Note: the PDK is modified. The flow below ran on IHP SG13G2 with a modified .lib file, in which the cells' delays, pin capacitances and power were randomly rescaled. The results are therefore not those of the original IHP SG13G2. The other PDK files (.lef, .gds, wire RC) are unchanged.

===== config.mk =====
export PLATFORM = ihp-sg13g2
export DESIGN_NAME = alu_op_sequencer
export DESIGN_NICKNAME = d
export VERILOG_FILES = /design/src/rtl/alu_pkg.sv /design/src/rtl/alu_op_sequencer.sv
export SDC_FILE = /design/constraint.sdc
export NUM_CORES = 1
export LEC_CHECK = 0
export ABC_AREA = 1
export BUFFER_PORTS_ARGS = -buffer_cell sg13g2_buf_1
export CORE_MARGIN = 24
export CORE_UTILIZATION = 54
export DETAILED_ROUTE_END_ITERATION = 7
export LIB_FILES = /design/modified/sg13g2_stdcell_typ_1p20V_25C.lib
export PLACE_DENSITY = 0.86
export SLEW_MARGIN = 10
export SYNTH_ARGS = -nofsm -noshare
export SYNTH_HDL_FRONTEND = slang
export SYNTH_SLANG_ARGS = --single-unit

===== constraint.sdc =====
create_clock -name clk_i -period 4.7 [get_ports clk_i]
set_clock_uncertainty 0.15 [all_clocks]
set_input_delay 0.47 -clock clk_i [delete_from_list [all_inputs] [get_ports clk_i]]
set_output_delay 0.47 -clock clk_i [all_outputs]
set_load 0.005 [all_outputs]

===== src/rtl/alu_pkg.sv =====
// Shared types for the ALU operation sequencer: ALU operator codes,
// command encodings and sequencer FSM states.
package alu_pkg;

    typedef enum logic [1:0] {
        ALU_ADD = 2'b00,
        ALU_SUB = 2'b01
    } alu_op_e;

    typedef enum logic [1:0] {
        CMD_ADD = 2'b00,
        CMD_SUB = 2'b01,
        CMD_MUL = 2'b10,
        CMD_ILL = 2'b11
    } seq_cmd_e;

    typedef enum logic [1:0] {
        IDLE = 2'b00,
        EXEC = 2'b01,
        MUL  = 2'b10,
        DONE = 2'b11
    } seq_state_e;

endpackage


===== src/rtl/alu_op_sequencer.sv =====
// Drives an external ALU for ADD/SUB (one pass) and MUL (shift-add loop).
// Define ALU_SEQ_EARLY_EXIT_EN to stop MUL once the remaining multiplier is zero.
module alu_op_sequencer
    import alu_pkg::*;
#(
    parameter int SIZE = 7
) (
    input  logic            clk_i,
    input  logic            rst_i,
    input  logic            req_valid_i,
    output logic            req_ready_o,
    input  logic [1:0]      req_op_i,
    input  logic [SIZE:0]   req_a_i,
    input  logic [SIZE:0]   req_b_i,
    output logic [1:0]      alu_operator_o,
    output logic [SIZE:0]   alu_operand_a_o,
    output logic [SIZE:0]   alu_operand_b_o,
    input  logic [SIZE:0]   alu_result_i,
    output logic            rsp_valid_o,
    input  logic            rsp_ready_i,
    output logic [SIZE:0]   rsp_result_o,
    output logic            rsp_err_o
);

    localparam int CW = $clog2(SIZE + 2);
    localparam logic [CW-1:0] LAST_STEP = CW'(SIZE);

    seq_state_e     state, state_n;
    seq_cmd_e       op_q, op_n;
    logic [SIZE:0]  a_q, a_n, b_q, b_n;
    logic [SIZE:0]  acc, acc_n, mcand, mcand_n, mplier, mplier_n;
    logic [CW-1:0]  cnt, cnt_n;
    logic           req_ready, req_ready_n;
    logic           rsp_valid, rsp_valid_n;
    logic [SIZE:0]  rsp_result, rsp_result_n;
    logic           rsp_err, rsp_err_n;
    alu_op_e        alu_op;
    logic [SIZE:0]  opnd_a, opnd_b;

    logic [SIZE:0]  acc_step, mplier_sh;
    logic           mul_last;

    assign acc_step  = mplier[0] ? alu_result_i : acc;
    assign mplier_sh = mplier >> 1;

`ifdef ALU_SEQ_EARLY_EXIT_EN
    assign mul_last = (cnt == LAST_STEP) || (mplier_sh == '0);
`else
    assign mul_last = (cnt == LAST_STEP);
`endif

    always_ff @(posedge clk_i or posedge rst_i) begin
        if (rst_i) begin
            state      <= IDLE;
            op_q       <= CMD_ADD;
            a_q        <= '0;
            b_q        <= '0;
            acc        <= '0;
            mcand      <= '0;
            mplier     <= '0;
            cnt        <= '0;
            req_ready  <= 1'b0;
            rsp_valid  <= 1'b0;
            rsp_result <= '0;
            rsp_err    <= 1'b0;
        end else begin
            state      <= state_n;
            op_q       <= op_n;
            a_q        <= a_n;
            b_q        <= b_n;
            acc        <= acc_n;
            mcand      <= mcand_n;
            mplier     <= mplier_n;
            cnt        <= cnt_n;
            req_ready  <= req_ready_n;
            rsp_valid  <= rsp_valid_n;
            rsp_result <= rsp_result_n;
            rsp_err    <= rsp_err_n;
        end
    end

    always_comb begin
        state_n      = state;
        op_n         = op_q;
        a_n          = a_q;
        b_n          = b_q;
        acc_n        = acc;
        mcand_n      = mcand;
        mplier_n     = mplier;
        cnt_n        = cnt;
        rsp_valid_n  = rsp_valid;
        rsp_result_n = rsp_result;
        rsp_err_n    = rsp_err;
        alu_op       = ALU_ADD;
        opnd_a       = '0;
        opnd_b       = '0;

        case (state)
            IDLE: begin
                if (req_valid_i && req_ready) begin
                    op_n = seq_cmd_e'(req_op_i);
                    a_n  = req_a_i;
                    b_n  = req_b_i;
                    case (seq_cmd_e'(req_op_i))
                        CMD_ADD, CMD_SUB: state_n = EXEC;
                        CMD_MUL: begin
                            acc_n    = '0;
                            mcand_n  = req_a_i;
                            mplier_n = req_b_i;
                            cnt_n    = '0;
                            state_n  = MUL;
                        end
                        default: begin
                            rsp_result_n = '0;
                            rsp_err_n    = 1'b1;
                            rsp_valid_n  = 1'b1;
                            state_n      = DONE;
                        end
                    endcase
                end
            end
            EXEC: begin
                alu_op       = (op_q == CMD_SUB) ? ALU_SUB : ALU_ADD;
                opnd_a       = a_q;
                opnd_b       = b_q;
                rsp_result_n = alu_result_i;
                rsp_valid_n  = 1'b1;
                state_n      = DONE;
            end
            MUL: begin
                // ALU always computes acc+mcand; the sum is kept only when the multiplier bit is set
                opnd_a   = acc;
                opnd_b   = mcand;
                acc_n    = acc_step;
                mcand_n  = mcand << 1;
                mplier_n = mplier_sh;
                cnt_n    = cnt + CW'(1);
                if (mul_last) begin
                    rsp_result_n = acc_step;
                    rsp_valid_n  = 1'b1;
                    state_n      = DONE;
                end
            end
            DONE: begin
                if (rsp_ready_i) begin
                    rsp_valid_n = 1'b0;
                    rsp_err_n   = 1'b0;
                    state_n     = IDLE;
                end
            end
            default: state_n = IDLE;
        endcase

        req_ready_n = (state_n == IDLE);
    end

    assign req_ready_o     = req_ready;
    assign rsp_valid_o     = rsp_valid;
    assign rsp_result_o    = rsp_result;
    assign rsp_err_o       = rsp_err;
    assign alu_operator_o  = alu_op;
    assign alu_operand_a_o = opnd_a;
    assign alu_operand_b_o = opnd_b;

endmodule

===== ihp-sg13g2_excerpts/config.mk =====
# Some lines of ihp-sg13g2/config.mk
# The design's config.mk overrides what is set with ?=.
export DONT_USE_CELLS += \
sg13g2_lgcp_1 \
sg13g2_sighold \
sg13g2_slgcp_1 \
sg13g2_dfrbp_2
export MIN_ROUTING_LAYER    ?= Metal2
export MAX_ROUTING_LAYER    ?= Metal5

===== ihp-sg13g2_excerpts/tech.lef =====
# Some lines of ihp-sg13g2/lef/sg13g2_tech.lef
LAYER Metal2
  TYPE ROUTING ;
  DIRECTION VERTICAL ;
  PITCH 0.48 ;
  WIDTH 0.20 ;
END Metal2
LAYER Metal3
  TYPE ROUTING ;
  DIRECTION HORIZONTAL ;
  PITCH 0.42 ;
  WIDTH 0.20 ;
END Metal3
LAYER Metal4
  TYPE ROUTING ;
  DIRECTION VERTICAL ;
  PITCH 0.48 ;
  WIDTH 0.20 ;
END Metal4
LAYER Metal5
  TYPE ROUTING ;
  DIRECTION HORIZONTAL ;
  PITCH 0.42 ;
  WIDTH 0.20 ;
END Metal5
# Some lines of ihp-sg13g2/lef/sg13g2_stdcell.lef
SITE CoreSite
  CLASS CORE ;
  SIZE 0.48 BY 3.78 ;
END CoreSite

===== ihp-sg13g2_excerpts/setRC.tcl =====
# Some lines of ihp-sg13g2/setRC.tcl
# Resistance in kohm and capacitance in pF, per um of wire. Final timing uses extracted values instead.
set_layer_rc -layer Metal2 -resistance 2.53519E-03 -capacitance 1.69121E-04
set_layer_rc -layer Metal3 -resistance 1.54329E-03 -capacitance 1.82832E-04
set_layer_rc -layer Metal4 -resistance 6.31424E-04 -capacitance 1.66454E-04
set_layer_rc -layer Metal5 -resistance 6.84051E-04 -capacitance 8.57431E-05
set_wire_rc -signal -resistance 2.07259E-03 -capacitance 1.73072E-04
set_wire_rc -clock -resistance 2.48603E-03 -capacitance 1.44812E-04

===== ihp-sg13g2_excerpts/modified/cells.lib =====
/* modified .lib: these are not the original PDK's values */
/* Excerpt of the modified library that the flow read. It holds, for a selection of cell families,
   the type with the most total area after synthesis of run 1. Some cells of the worst setup path
   after synthesis of run 1 are included. Some of that path's arcs have their delay table, with only
   the index points near the path's slews and loads. The other tables are samples, cut to their
   first index points. Everything else is left out. */
/* /design/modified/sg13g2_stdcell_typ_1p20V_25C.lib (modified) */
library (sg13g2_stdcell_typ_1p20V_25C) {
  delay_model : table_lookup;
  capacitive_load_unit (1,pf);
  leakage_power_unit : "1pW";
  time_unit : "1ns";
  voltage_unit : "1V";
  nom_voltage : 1.2;
  power_lut_template (POWER_7x7ds1) {
    variable_1 : input_transition_time;
    variable_2 : total_output_net_capacitance;
  }
  lu_table_template (TIMING_DELAY_7x7ds1) {
    variable_1 : input_net_transition;
    variable_2 : total_output_net_capacitance;
  }
  power_lut_template (passive_POWER_7x1ds1) {
    variable_1 : input_transition_time;
  }
  cell (sg13g2_a21oi_1) {
    area : 9.072;
    cell_leakage_power : 105.319;
    pin (Y) {
      direction : "output";
      function : "!((A1*A2)+B1)";
      max_capacitance : 0.3;
      timing () {
        related_pin : "A1";
        timing_sense : negative_unate;
        timing_type : combinational;
        cell_rise (TIMING_DELAY_7x7ds1) {
          index_1 ("0.0186, 0.0966, 0.174");
          index_2 ("0.001, 0.0234, 0.039");
          values ( \
            "0.059576, 0.226953, 0.341295", \
            "0.0922627, 0.268176, 0.383056", \
            "0.110155, 0.302834, 0.419176" \
          );
        }
      }
    }
    pin (A1) {
      direction : "input";
      capacitance : 0.00346601;
    }
    pin (A2) {
      direction : "input";
      capacitance : 0.00350691;
    }
    pin (B1) {
      direction : "input";
      capacitance : 0.00331003;
    }
  }
  cell (sg13g2_buf_2) {
    area : 9.072;
    pin (X) {
      direction : "output";
      function : "A";
      max_capacitance : 0.6;
      timing () {
        related_pin : "A";
        timing_sense : positive_unate;
        timing_type : combinational;
        cell_fall (TIMING_DELAY_7x7ds1) {
          index_1 ("0.0186, 0.0966");
          index_2 ("0.001, 0.0468");
          values ( \
            "0.0811934, 0.163015", \
            "0.129447, 0.212998" \
          );
        }
      }
    }
    pin (A) {
      direction : "input";
      capacitance : 0.00240972;
    }
  }
  cell (sg13g2_buf_8) {
    area : 23.5872;
    cell_leakage_power : 526.444;
    pin (X) {
      direction : "output";
      function : "A";
      max_capacitance : 2.4;
    }
    pin (A) {
      direction : "input";
      capacitance : 0.00788052;
    }
  }
  cell (sg13g2_dfrbpq_1) {
    area : 48.9888;
    cell_leakage_power : 311.415;
    pin (Q) {
      direction : "output";
      function : "IQ";
      max_capacitance : 0.3;
      timing () {
        related_pin : "CLK";
        timing_sense : non_unate;
        timing_type : rising_edge;
        cell_rise (TIMING_DELAY_7x7ds1) {
          index_1 ("0.0186, 0.0966");
          index_2 ("0.001, 0.0234");
          values ( \
            "0.148496, 0.210478", \
            "0.184189, 0.246717" \
          );
        }
      }
    }
    pin (CLK) {
      direction : "input";
      capacitance : 0.00393295;
      internal_power () {
        rise_power (passive_POWER_7x1ds1) {
          index_1 ("0.0186, 0.0966");
          values ( \
            "0.0135876, 0.0131124" \
          );
        }
      }
    }
    pin (D) {
      direction : "input";
      capacitance : 0.00201586;
    }
    pin (RESET_B) {
      direction : "input";
      capacitance : 0.00722306;
    }
    ff (IQ,IQN) {
      clear : "RESET_B'";
      clocked_on : "CLK";
      next_state : "D";
    }
  }
  cell (sg13g2_inv_1) {
    area : 5.4432;
    cell_leakage_power : 64.2633;
    pin (Y) {
      direction : "output";
      function : "!(A)";
      max_capacitance : 0.3;
    }
    pin (A) {
      direction : "input";
      capacitance : 0.00358431;
    }
  }
  cell (sg13g2_inv_2) {
    area : 7.2576;
    pin (Y) {
      direction : "output";
      function : "!(A)";
      max_capacitance : 0.6;
      timing () {
        related_pin : "A";
        timing_sense : negative_unate;
        timing_type : combinational;
        cell_fall (TIMING_DELAY_7x7ds1) {
          index_1 ("0.0186, 0.0966, 0.174, 0.3294");
          index_2 ("0.001, 0.0468, 0.078");
          values ( \
            "0.0271654, 0.112517, 0.166665", \
            "0.0537224, 0.184081, 0.243413", \
            "0.0674507, 0.237368, 0.307111", \
            "0.0846745, 0.316945, 0.40665" \
          );
        }
      }
    }
    pin (A) {
      direction : "input";
      capacitance : 0.0070936;
    }
  }
  cell (sg13g2_mux2_1) {
    area : 18.144;
    cell_leakage_power : 133.023;
    pin (X) {
      direction : "output";
      function : "(!S*A0)+(S*A1)";
      max_capacitance : 0.3;
      timing () {
        related_pin : "A0";
        timing_sense : positive_unate;
        timing_type : combinational;
        cell_rise (TIMING_DELAY_7x7ds1) {
          index_1 ("0.0186, 0.0966");
          index_2 ("0.001, 0.0234, 0.039");
          values ( \
            "0.0839835, 0.159055, 0.206242", \
            "0.121735, 0.19716, 0.24445" \
          );
        }
      }
    }
    pin (A0) {
      direction : "input";
      capacitance : 0.00264152;
    }
    pin (A1) {
      direction : "input";
      capacitance : 0.00274038;
    }
    pin (S) {
      direction : "input";
      capacitance : 0.00479779;
    }
  }
  cell (sg13g2_nand2_1) {
    area : 7.2576;
    cell_leakage_power : 38.1854;
    pin (Y) {
      direction : "output";
      function : "!(A*B)";
      max_capacitance : 0.3;
      timing () {
        related_pin : "A";
        timing_sense : negative_unate;
        timing_type : combinational;
        cell_rise (TIMING_DELAY_7x7ds1) {
          index_1 ("0.0186, 0.0966");
          index_2 ("0.001, 0.0234");
          values ( \
            "0.0270344, 0.103364", \
            "0.0520097, 0.15412" \
          );
        }
      }
      internal_power () {
        related_pin : "B";
        rise_power (POWER_7x7ds1) {
          index_1 ("0.0186, 0.0966, 0.174");
          index_2 ("0.001, 0.0234");
          values ( \
            "0.00164961, 0.00177438", \
            "0.0015206, 0.00165926", \
            "0.00161898, 0.00160711" \
          );
        }
      }
    }
    pin (A) {
      direction : "input";
      capacitance : 0.00349198;
    }
    pin (B) {
      direction : "input";
      capacitance : 0.00360353;
    }
  }
  cell (sg13g2_nor2_1) {
    area : 7.2576;
    cell_leakage_power : 66.3388;
    pin (Y) {
      direction : "output";
      function : "!(A+B)";
      max_capacitance : 0.3;
      timing () {
        related_pin : "B";
        timing_sense : negative_unate;
        timing_type : combinational;
        cell_rise (TIMING_DELAY_7x7ds1) {
          index_1 ("0.0186, 0.0966, 0.174");
          index_2 ("0.001, 0.0234");
          values ( \
            "0.0457224, 0.21657", \
            "0.0752306, 0.262113", \
            "0.0911697, 0.305019" \
          );
        }
      }
    }
    pin (A) {
      direction : "input";
      capacitance : 0.00395288;
    }
    pin (B) {
      direction : "input";
      capacitance : 0.00379478;
    }
  }
  cell (sg13g2_o21ai_1) {
    area : 9.072;
    cell_leakage_power : 78.5168;
    pin (Y) {
      direction : "output";
      function : "!((A1+A2)*B1)";
      max_capacitance : 0.3;
      timing () {
        related_pin : "A2";
        timing_sense : negative_unate;
        timing_type : combinational;
        cell_rise (TIMING_DELAY_7x7ds1) {
          index_1 ("0.0186, 0.0966");
          index_2 ("0.001, 0.0234, 0.039");
          values ( \
            "0.0941589, 0.348346, 0.521215", \
            "0.141515, 0.405707, 0.579143" \
          );
        }
      }
      internal_power () {
        related_pin : "B1";
        rise_power (POWER_7x7ds1) {
          index_1 ("0.0186, 0.0966");
          index_2 ("0.001, 0.0234, 0.039");
          values ( \
            "0.00146722, 0.00191215, 0.00190555", \
            "0.00133435, 0.00170767, 0.00174143" \
          );
        }
      }
    }
    pin (A1) {
      direction : "input";
      capacitance : 0.00337155;
    }
    pin (A2) {
      direction : "input";
      capacitance : 0.0033406;
    }
    pin (B1) {
      direction : "input";
      capacitance : 0.00320963;
    }
  }
  cell (sg13g2_or2_1) {
    area : 9.072;
    cell_leakage_power : 56.2985;
    pin (X) {
      direction : "output";
      function : "(A+B)";
      max_capacitance : 0.3;
      timing () {
        related_pin : "A";
        timing_sense : positive_unate;
        timing_type : combinational;
        cell_rise (TIMING_DELAY_7x7ds1) {
          index_1 ("0.0186, 0.0966, 0.174");
          index_2 ("0.001, 0.0234, 0.039");
          values ( \
            "0.0682037, 0.148033, 0.200587", \
            "0.113172, 0.193634, 0.246252", \
            "0.142171, 0.223685, 0.276254" \
          );
        }
      }
    }
    pin (A) {
      direction : "input";
      capacitance : 0.00237;
    }
    pin (B) {
      direction : "input";
      capacitance : 0.00220524;
    }
  }
  cell (sg13g2_tielo) {
    area : 7.2576;
    cell_leakage_power : 59.5834;
    pin (L_LO) {
      direction : "output";
      function : "0";
    }
  }
}

# results with the modified .lib
# [The excerpt's cells in the synthesized netlist of run 1]
[synth_cells_by_type] cell_type="dfrbpq_1" count=59 total_area_um2=2890.3
[synth_cells_by_type] cell_type="nand2_1" count=140 total_area_um2=1016.1
[synth_cells_by_type] cell_type="o21ai_1" count=38 total_area_um2=344.7
[synth_cells_by_type] cell_type="inv_1" count=31 total_area_um2=168.7
[synth_cells_by_type] cell_type="mux2_1" count=9 total_area_um2=163.3
[synth_cells_by_type] cell_type="a21oi_1" count=17 total_area_um2=154.2
[synth_cells_by_type] cell_type="nor2_1" count=16 total_area_um2=116.1
[synth_cells_by_type] cell_type="buf_8" count=4 total_area_um2=94.3
[synth_cells_by_type] cell_type="buf_2" count=8 total_area_um2=72.6
[synth_cells_by_type] cell_type="inv_2" count=6 total_area_um2=43.5
[synth_cells_by_type] cell_type="or2_1" count=2 total_area_um2=18.1
[synth_cells_by_type] cell_type="tielo" count=1 total_area_um2=7.3
[synth_cells_by_type] cell_type="types not in the excerpt (11)" count=38 total_area_um2=426.4
[synth_cells_by_type] cell_type="total" count=369 total_area_um2=5515.8

# [Slew, load and delay along the worst setup path after synthesis of run 1]
# Ideal clock, no wire load.
[synth_path_start] path_kind="reg2out" launch_clock_arrival_ns=0.0000
[synth_path_arcs] cell_type="dfrbpq_1" pins="CLK -> Q" edges="rise -> rise" input_slew_ns=0.0000 fanout=4 load_cap_pF=0.0223 arc_delay_ns=0.1987
[synth_path_arcs] cell_type="inv_2" pins="A -> Y" edges="rise -> fall" input_slew_ns=0.0938 fanout=3 load_cap_pF=0.0104 arc_delay_ns=0.0792
[synth_path_arcs] cell_type="nor2_1" pins="B -> Y" edges="fall -> rise" input_slew_ns=0.0546 fanout=4 load_cap_pF=0.0168 arc_delay_ns=0.1847
[synth_path_arcs] cell_type="inv_2" pins="A -> Y" edges="rise -> fall" input_slew_ns=0.2023 fanout=5 load_cap_pF=0.0150 arc_delay_ns=0.1259
[synth_path_arcs] cell_type="buf_2" pins="A -> X" edges="fall -> fall" input_slew_ns=0.0921 fanout=10 load_cap_pF=0.0324 arc_delay_ns=0.1839
[synth_path_arcs] cell_type="o21ai_1" pins="A2 -> Y" edges="fall -> rise" input_slew_ns=0.0830 fanout=1 load_cap_pF=0.0050 arc_delay_ns=0.1801
[synth_path_end] t_arrival_ns=0.9525 required_time_ns=4.0800 setup_slack_ns=3.1275

# results with the modified .lib
==> results.ini, run 1 <==
[route]
ant_nets=0
wl_metal2_mm=5.60
route.metal3.wl_mm=4.56
route.detailed.drc=0
wl_mm=10.5
viasPerCell=5.57
via_count=2584
wl_metal4_um=333
drtPass1Iterations=4
dr.first_iter.drc_count=205
routedWlPerCell_um=22.6

[floorplanning]
io_pins=59
dieArea_sq_um=22200
row_count=26
start_util_pct=55.7
die_width_um=149
die_h_um=149
nWellTaps=0
coreArea_sq_um=9910

[synth]
synth_area_leaders=dfrbpq_1, nand2_1, o21ai_1
synthXorXnorAreaFrac_pct=0
netlist.area_leader.share_pct=52.4
synth_comb_area_leader=simple AND/OR/NAND/NOR gates
syn_area_sq_um=5520
synth_seq_area_share_pct=52.4
synth.distinct_cells=23
synth.largest_area_cell=dfrbpq_1
synthSimpleGateAreaFrac_pct=26.8
postSynthCellCount=369
ys_warn_count=1
ys_seq_elements=59
syn_nets=399
yosysMostFrequentCell=nand2_1
synth_compound_area_share_pct=9.05
muxShareOfSynthArea_pct=2.96
synth_area_per_cell_sq_um=14.9
synth_ff_type=dfrbpq_1
ys_top_cells_by_count=nand2_1, dfrbpq_1, o21ai_1

[finish]
drive_gt1_share_pct=8.19
fin_area_sq_um=6350
antenna_cells=0
nNetsFinal=491
synthToLayoutAreaGrowth_pct=15.1

[placed_design]
gp_congestion=0.540
dpl.hpwl_mm=8.42
numPortBuffers=57
place_area_sq_um=5930

[sta]
hold_violations=0
drv_fanout=1
rsz0062_at_grt=no
relSlewSlack_pct=83.1
period_share_pct=59.5
fmax_mhz=358
drv_slew=0
tns_ns=0
fin_crit_ns=2.80
setup_viol_count_final=0
tightest_slew_ns=0.425

[clocking]
cts.sinks=59
post-cts-setup-buffers=0
post_cts_resized=0
cts_buffer_depth=2
cts_tree=done
cts_max_level=4
hold_buffers=0
cts_buffers=17
root_buffer=buf_4
clk_pin_slew_ns=0.05
clk_latency_ns=0.44

[global_routing]
grt_pass1_vias=2661
track_usage_pct=6.92
grt_pass1_wl_mm=16.8
grt_antenna_before_repair=0
grt_max_degree=17
grt_overflow_total=0

[pwr]
peakVddDrop_mv=7.51
p_per_area_nw_per_um2=347
p_leak_nw=234

[flow_run]
maxCapViolations=0

[critical_path]
crit_fanout=8
crit_path_end_kind=primary output
crit_type=reg2out
crit_required_ns=4.08
cp-start-kind=register
crit_arrival_ns=2.18

[run_status]
status=finished with violations
failed_checks=fanout limit

[hold_path]
hp-class=in2reg

==> worst paths after layout <==
kind,from,end,cells past startpoint,slack (ns)
min,req_a_i[0],a_q[0]$_DFFE_PP0P_,2,0.12
max reg2reg,state[1]$_DFF_PP0_,mplier[3]$_DFFE_PP0P_,8,2.58
min reg2reg,rsp_result_o[5]$_DFFE_PP0P_,rsp_result_o[5]$_DFFE_PP0P_,2,0.15
min in group asynchronous,rst_i,mcand[1]$_DFFE_PP0P_,2,0.47
max in group asynchronous,rst_i,op_q[1]$_DFFE_PP0P_,4,3.03
max,state[0]$_DFF_PP0_,alu_operand_b_o[7],6,1.90
==> cell usage in the layout, fill, tap and decap left out, types with 3 or more instances in the layout <==
master    count
mux2_1        9
a21oi_1      17
dfrbpq_1     59
buf_8        16
nand2_1     140
nor2b_2       3
inv_1        36
nand3_1      13
buf_1        88
o21ai_1      38
nor2_1       16
inv_2         6
nand2_2       9
nand2b_1      4
==> power by group <==
part	total (W)	internal (W)	switching, W
registers	0.00126	0.00118	0.0000778
logic	0.000594	0.000186	0.000408
clock network	0.000345	0.000184	0.000161
total	0.00220	0.00155	0.000647
==> critical path, cell delays in order (launching register included) <==
cell,delay [ns]
dfrbpq_1,0.23
inv_2,0.10
nor2_1,0.35
inv_2,0.31
buf_1,0.32
o21ai_1,0.25
buf_1,0.18
==> cell type report <==
class / instances / area, sq um
repair buffers: 88 / 639
inverters: 39 / 249
clock buffers: 17 / 392
flip-flops and latches: 59 / 2890
clock inverters: 5 / 27.2
tie cells: 1 / 7.26
multi-input cells: 255 / 2140
fillers: 521 / 3560
==> routing by layer <==
metal | vias up | share of wire (%) | track usage (%)
Metal5 | - | 0 | 0
Metal4 | 0 | 3.2 | 0.126
Metal3 | 59 | 43 | 10.6
Metal2 | 1129 | 53 | 17.8
Metal1 | 1396 | - | -
==> state kept, by name, indices dropped and copies added (netlist names) <==
name,cells
req_ready_o,1
rsp_err_o,1
state,2
a_q,8
mcand,8
rsp_result_o,8
rsp_valid_o,1
cnt,4
b_q,8
acc,8
mplier,8
op_q,2
==> metrics by stage <==
stage / std cells / hold slack [ns] / total power [W] / utilization (%) / setup slack (ns)
after floorplan: 369 / 0.130 / 0.00172 / - / 1.65
after global placement: 442 / 0.139 / 0.00183 / 59.8 / 2.47
after detailed placement: 442 / 0.143 / 0.00187 / 59.8 / 2.41
after CTS: 464 / 0.113 / 0.00221 / 64.1 / 1.92
after global routing: 464 / 0.0947 / 0.00234 / 64.1 / 1.69
final: 464 / 0.124 / 0.00220 / 64.1 / 1.90
==> cells by family after synthesis <==
kind of cell | Yosys count
buffers and inverters | 54
muxes | 9
and+or+nand+nor | 191
AOI/OAI and AO/OA | 55
DFF | 59
other | 1
(Power assumes the default switching activity.)
==> run 2, diff against run 1 <==
--- a/config.mk
+++ b/config.mk
@@ -5,13 +5,13 @@
 export SDC_FILE = /design/constraint.sdc
 export NUM_CORES = 1
 export LEC_CHECK = 0
-export ABC_AREA = 1
+export ABC_AREA = 0
 export BUFFER_PORTS_ARGS = -buffer_cell sg13g2_buf_1
 export CORE_MARGIN = 24
-export CORE_UTILIZATION = 54
+export CORE_UTILIZATION = 50
 export DETAILED_ROUTE_END_ITERATION = 7
 export LIB_FILES = /design/modified/sg13g2_stdcell_typ_1p20V_25C.lib
-export PLACE_DENSITY = 0.86
+export PLACE_DENSITY = 0.84
 export SLEW_MARGIN = 10
 export SYNTH_ARGS = -nofsm -noshare
 export SYNTH_HDL_FRONTEND = slang
==> constraint.sdc (replaced) <==
create_clock -name clk_i -period 2.5 [get_ports clk_i]
set_clock_uncertainty 0.15 [all_clocks]
set_input_delay 0.25 -clock clk_i [delete_from_list [all_inputs] [get_ports clk_i]]
set_output_delay 0.25 -clock clk_i [all_outputs]
set_load 0.005 [all_outputs]
# results with the modified .lib
==> results.ini, run 2 <==
[synth]
netlist.area_leader.share_pct=53.8  ; +1.4 points
ys_top_cells_by_count=dfrbpq_1, mux2_1, inv_1
synth_area_per_cell_sq_um=19.6  ; +31%
synth.distinct_cells=28  ; +22%
syn_area_sq_um=5370  ; -2.7%
ys_warn_count=1  ; unchanged
postSynthCellCount=274  ; -26%
syn_nets=304  ; -24%
ys_seq_elements=59  ; unchanged
synth_seq_area_share_pct=53.8  ; +1.4 points
synth.largest_area_cell=dfrbpq_1
synth_ff_type=dfrbpq_1
synth_area_leaders=dfrbpq_1, mux2_1, a22oi_1

[sta]
hold_violations=0  ; unchanged
tns_ns=0  ; unchanged
drv_slew=0  ; unchanged
rsz0062_at_grt=no
relSlewSlack_pct=83.5  ; +0.42 points
period_share_pct=88.7
setup_viol_count_final=0  ; unchanged
fin_crit_ns=2.22
drv_fanout=1  ; unchanged
fmax_mhz=451
holdWs_ns=0.0231  ; -0.101 ns
tightest_slew_ns=0.414  ; -0.0106 ns

[global_routing]
track_usage_pct=6.56  ; -0.36 points
grt_overflow_total=0  ; unchanged
grt_max_degree=17  ; unchanged
grt_pass1_vias=2535  ; -4.7%
grt_pass1_wl_mm=16.9  ; +0.47%
grt_antenna_before_repair=0  ; unchanged

[pwr]
combinationalPowerShare_pct=26.4  ; -0.6 points
p_per_area_nw_per_um2=638  ; +84%
switchingPower_w=0.00106  ; +64%
p_leak_nw=251  ; +7.1%
seqPwrFrac_pct=58.0  ; +0.7 points
peakVddDrop_mv=4.73  ; -37%
swShare_pct=25.2  ; -4.2 points
power_frac_clock_pct=15.5  ; -0.2 points
p_int_w=0.00315  ; +100%

[clocking]
root_buffer=buf_4
cts_tree=done
clk_latency_ns=0.44  ; about the same
cts_buffer_depth=2  ; unchanged
post_cts_resized=0  ; unchanged
cts_max_level=4  ; unchanged
hold_buffers=25  ; +25
post-cts-setup-buffers=0  ; unchanged
cts_buffers=17  ; unchanged
cts.sinks=59  ; unchanged
clk_pin_slew_ns=0.05  ; about the same

[route]
wl_mm=10.7  ; +1.8%
via_count=2343  ; -9.3%
routedWlPerCell_um=27.4  ; +21%
dr.first_iter.drc_count=145  ; -29%
drtPass1Iterations=4  ; unchanged
viasPerCell=6.01  ; +7.9%
ant_nets=0  ; unchanged
route.detailed.drc=0  ; unchanged

[placed_design]
gp_congestion=0.486  ; -10%
numPortBuffers=57  ; unchanged
dpl.hpwl_mm=8.23  ; -2.2%
place_area_sq_um=5770  ; -2.7%
dp.cells=343  ; -22%

[critical_path]
crit_path_end_kind=primary output
r2r-end=rsp_result_o[2]$_DFFE_PP0P_
cp-start-kind=register
crit_arrival_ns=1.82  ; -0.36 ns
reg2reg_setup_slack_ns=0.70  ; -1.88 ns
crit_type=reg2out
regToRegStartpoint=state[1]$_DFF_PP0_
crit_required_ns=2.10  ; -1.98 ns
r2r_cells=6  ; -2
crit_fanout=8  ; unchanged

[floorplanning]
coreArea_sq_um=10100  ; +2.4%
io_pins=59  ; unchanged
row_count=26  ; unchanged
nWellTaps=0  ; unchanged
die_width_um=152  ; +1.7%
start_util_pct=52.9  ; -2.7 points
die_h_um=152  ; +1.7%
dieArea_sq_um=23000  ; +3.5%

[finish]
final_common_cell=buf_1
antenna_cells=0  ; unchanged
fin_area_sq_um=6590  ; +3.9%
nNetsFinal=417  ; -15%
fill_cells=471  ; -9.6%
synthToLayoutAreaGrowth_pct=22.8
fin_util_pct=65.0  ; +0.94 points
finalNonFillerCells=390  ; -16%
drive_gt1_share_pct=7.18  ; -1.0 points
layout_common_cells=buf_1, mux2_1, dfrbpq_1

[hold_path]
whs_path_depth=3  ; +1
holdPathEnd=rsp_err_o$_DFFE_PP0P_
hp-start=req_op_i[0]
hp-class=in2reg

[run_status]
status=finished with violations
failed_checks=fanout limit

[flow_run]
maxCapViolations=0  ; unchanged

## run 2: cell families after synthesis
family	synth area share, %
and+or+nand+nor	8.35
DFF	53.8
other	0.135
AOI/OAI and AO/OA	9.62
buffers and inverters	8.11
muxes	19.9
## run 2: cell type report
class / instances / area, sq um / area share, %
Sequential cell: 59 / 2890 / 43.8
Tie cell: 1 / 7.26 / 0.110
Inverter: 39 / 214 / 3.25
Clock buffer: 17 / 392 / 5.94
Timing Repair Buffer: 110 / 1030 / 15.6
Multi-Input combinational cell: 159 / 2040 / 30.9
Clock inverter: 5 / 27.2 / 0.413
## run 2: worst max path at each step
stage | from | cells past startpoint | endpoint | slack (ns)
2_1_floorplan | rst_i | 1 | a_q[0]$_DFFE_PP0P_ | 0.76
3_5_place_dp | req_op_i[1] | 6 | mcand[2]$_DFFE_PP0P_ | 0.66
3_3_place_gp | req_op_i[1] | 6 | mcand[2]$_DFFE_PP0P_ | 0.71
6_report | state[1]$_DFF_PP0_ | 5 | alu_operand_a_o[4] | 0.28
4_1_cts | state[1]$_DFF_PP0_ | 5 | alu_operand_a_o[4] | 0.25
5_1_grt | state[1]$_DFF_PP0_ | 5 | alu_operand_a_o[4] | 0.09
## run 2: worst max-delay path, cell delays in order, from the launching register on
cell and delay, ns:
dfrbpq_1 0.26, nor2b_1 0.39, buf_1 0.34, a22oi_1 0.17, inv_1 0.09, buf_1 0.12
## run 2: power groups by stage
stage	Clock, W	Combinational [W]	Sequential [W]
global placement	0	0.00106	0.00245
global route	0.000709	0.00124	0.00248
CTS	0.000664	0.00112	0.00244
detailed placement	0	0.00110	0.00246
floorplan	0	0.000915	0.00239
finish	0.000653	0.00111	0.00244
## run 2: per-stage QoR
step / power, W / setup slack (ns)
global placement: 0.00351 / 0.706
global route: 0.00443 / 0.0886
floorplan: 0.00331 / 0.757
finish: 0.00421 / 0.282
detailed placement: 0.00356 / 0.663
CTS: 0.00423 / 0.249
## run 2: metal layers
metal	wire, um	part of all wire [%]	GRT usage [%]
Metal2	5930	55	17.3
Metal3	4380	41	9.78
Metal5	0	0	0
Metal4	377	3.5	0.0193
==> run 3, diff against run 2 <==
==> constraint.sdc (replaced) <==
create_clock -name clk_i -period 1.9 [get_ports clk_i]
set_clock_uncertainty 0.15 [all_clocks]
set_input_delay 0.19 -clock clk_i [delete_from_list [all_inputs] [get_ports clk_i]]
set_output_delay 0.19 -clock clk_i [all_outputs]
set_load 0.005 [all_outputs]
# results with the modified .lib
==> results.ini, run 3 (synthesized netlist as in run 2, its figures left out) <==
[floorplanning]
start_util_pct=52.9  ; unchanged
dieArea_sq_um=23000  ; unchanged
die_h_um=152  ; unchanged
coreArea_sq_um=10100  ; unchanged
nWellTaps=0  ; unchanged
die_width_um=152  ; unchanged
io_pins=59  ; unchanged
row_count=26  ; unchanged

[clocking]
cts_tree=done
clk_pin_slew_ns=0.05  ; about the same
cts_buffer_depth=2  ; unchanged
cts.sinks=59  ; unchanged
cts_max_level=4  ; unchanged
clk_latency_ns=0.44  ; about the same
root_buffer=buf_4
cts_buffers=17  ; unchanged

[sta]
period_share_pct=94.4
hold_violations=0  ; unchanged
setup_viol_count_final=0  ; unchanged
fin_crit_ns=1.79
tightest_slew_ns=0.386  ; -0.0285 ns
relSlewSlack_pct=84.6  ; +1.1 points
fmax_mhz=558
holdWs_ns=0.0296  ; +0.00653 ns
drv_slew=0  ; unchanged
drv_fanout=1  ; unchanged
layout_setup_ws_ns=0.107  ; -0.174 ns

[finish]
final_common_cell=buf_1
antenna_cells=0  ; unchanged
drive_gt1_share_pct=12.1  ; +4.9 points
layout_common_cells=buf_1, mux2_1, dfrbpq_1
nNetsFinal=433  ; +3.8%
synthToLayoutAreaGrowth_pct=28.2
fin_util_pct=67.8  ; +2.8 points

[hold_path]
hp-class=in2async

[pwr]
peakVddDrop_mv=13.1  ; +180%
totalPowerFinal_w=0.00570  ; +36%
p_leak_nw=240  ; -4.4%
p_per_area_nw_per_um2=829  ; +30%

[global_routing]
grt_pass1_wl_mm=16.8  ; -0.38%
grt_antenna_before_repair=0  ; unchanged
grt_max_degree=17  ; unchanged
grt_overflow_total=0  ; unchanged
track_usage_pct=6.56  ; unchanged
grt_pass1_vias=2504  ; -1.2%

[route]
via_count=2449  ; +4.5%
viasPerCell=6.03  ; +0.40%
drtPass1Iterations=5  ; +1
wl_mm=11.3  ; +6.3%
ant_nets=0  ; unchanged
routedWlPerCell_um=28.0  ; +2.1%
dr.first_iter.drc_count=153  ; +5.5%
route.detailed.drc=0  ; unchanged

[placed_design]
numPortBuffers=57  ; unchanged
dpl_worst_slack_ns=0.240  ; -0.423 ns
dpl.hpwl_mm=8.12  ; -1.4%
gp_congestion=0.485  ; -0.23%

[run_status]
status=finished with violations
failed_checks=fanout limit

[flow_run]
maxCapViolations=0  ; unchanged

[critical_path]
crit_chain=nor2b_2, buf_8, buf_4, a22oi_1, inv_1, buf_1
crit_fanout=6  ; -2
cp-start-kind=register
crit_path_end_kind=primary output
cp_top_family=buffers and inverters
crit_buf_inv=4  ; +1
crit_arrival_ns=1.45  ; -0.37 ns
crit_required_ns=1.56  ; -0.54 ns
slowest_delay_ns=0.20  ; -0.19 ns
crit_slowest_cell=dfrbpq_2
crit_type=reg2out

[run 3: cell types whose count changed in the layout (fill, tap and decap cells not counted)]
| cell | previous run | this run |
|---|---|---|
| dlygate4sd3_1 | 25 | 27 |
| buf_8 | 16 | 23 |
| nor2b_1 | 2 | 1 |
| buf_4 | 1 | 3 |
| dfrbpq_2 | 0 | 2 |
| dfrbpq_1 | 59 | 57 |
| buf_2 | 1 | 10 |
| nor2b_2 | 2 | 3 |
| buf_1 | 84 | 80 |
[run 3: final timing paths]
kind / startpoint / to / slack (ns) / cells after the start
max: state[1]$_DFF_PP0_ / alu_operand_b_o[2] / 0.11 / 6
min: rst_i / mplier[3]$_DFFE_PP0P_ / 0.03 / 2
max reg2reg: state[1]$_DFF_PP0_ / state[1]$_DFF_PP0_ / 0.27 / 5
min reg2reg: op_q[1]$_DFFE_PP0P_ / op_q[1]$_DFFE_PP0P_ / 0.17 / 2
max in group asynchronous: rst_i / a_q[4]$_DFFE_PP0P_ / 1.10 / 3
min in group clk_i: rsp_ready_i / state[0]$_DFF_PP0_ / 0.04 / 4
[run 3: repair_timing]
action / in CTS / in global routing
hold buffers: 27 / 0
setup buffers: 1 / 11
hold endpoints to repair: 46 / 0
gates resized for setup: 9 / 12
endpoints found under the setup margin: 12 / 16
[run 3: area by class of cell]
type / count / area (sq um)
Tie cell: 1 / 7.26
Sequential cell: 59 / 2890
Timing Repair Buffer: 126 / 1310
Clock inverter: 5 / 27.2
Multi-Input combinational cell: 159 / 2040
Fill cell: 437 / 3260
Inverter: 39 / 214
Clock buffer: 17 / 392
[run 3: stage by stage]
stage | TNS, ns | cells | cell area, sq um
finish | 0 | 406 | 6880
global route | -0.0480 | 406 | 6880
CTS | -0.0130 | 395 | 6740
detailed placement | 0 | 345 | 5820
global placement | 0 | 345 | 5820
floorplan | 0 | 274 | 5370
[run 3: layer usage]
layer / wire length, um / track usage (%)
Metal3: 4600 / 9.62
Metal2: 6090 / 17.2
Metal4: 656 / 0.290
Metal5: 0 / 0
[run 3: worst register-to-register path, stage by stage, from the launching register on]
cell and delay, ns:
dfrbpq_2 0.20, buf_1 0.22, nand3_1 0.23, nand2b_1 0.12, nand2_1 0.08, dlygate4sd3_1 0.52
[run 3: power breakdown]
part	internal, W	switching, W
sequential	0.00297	0.000236
clock	0.000454	0.000412
combinational	0.000823	0.000806
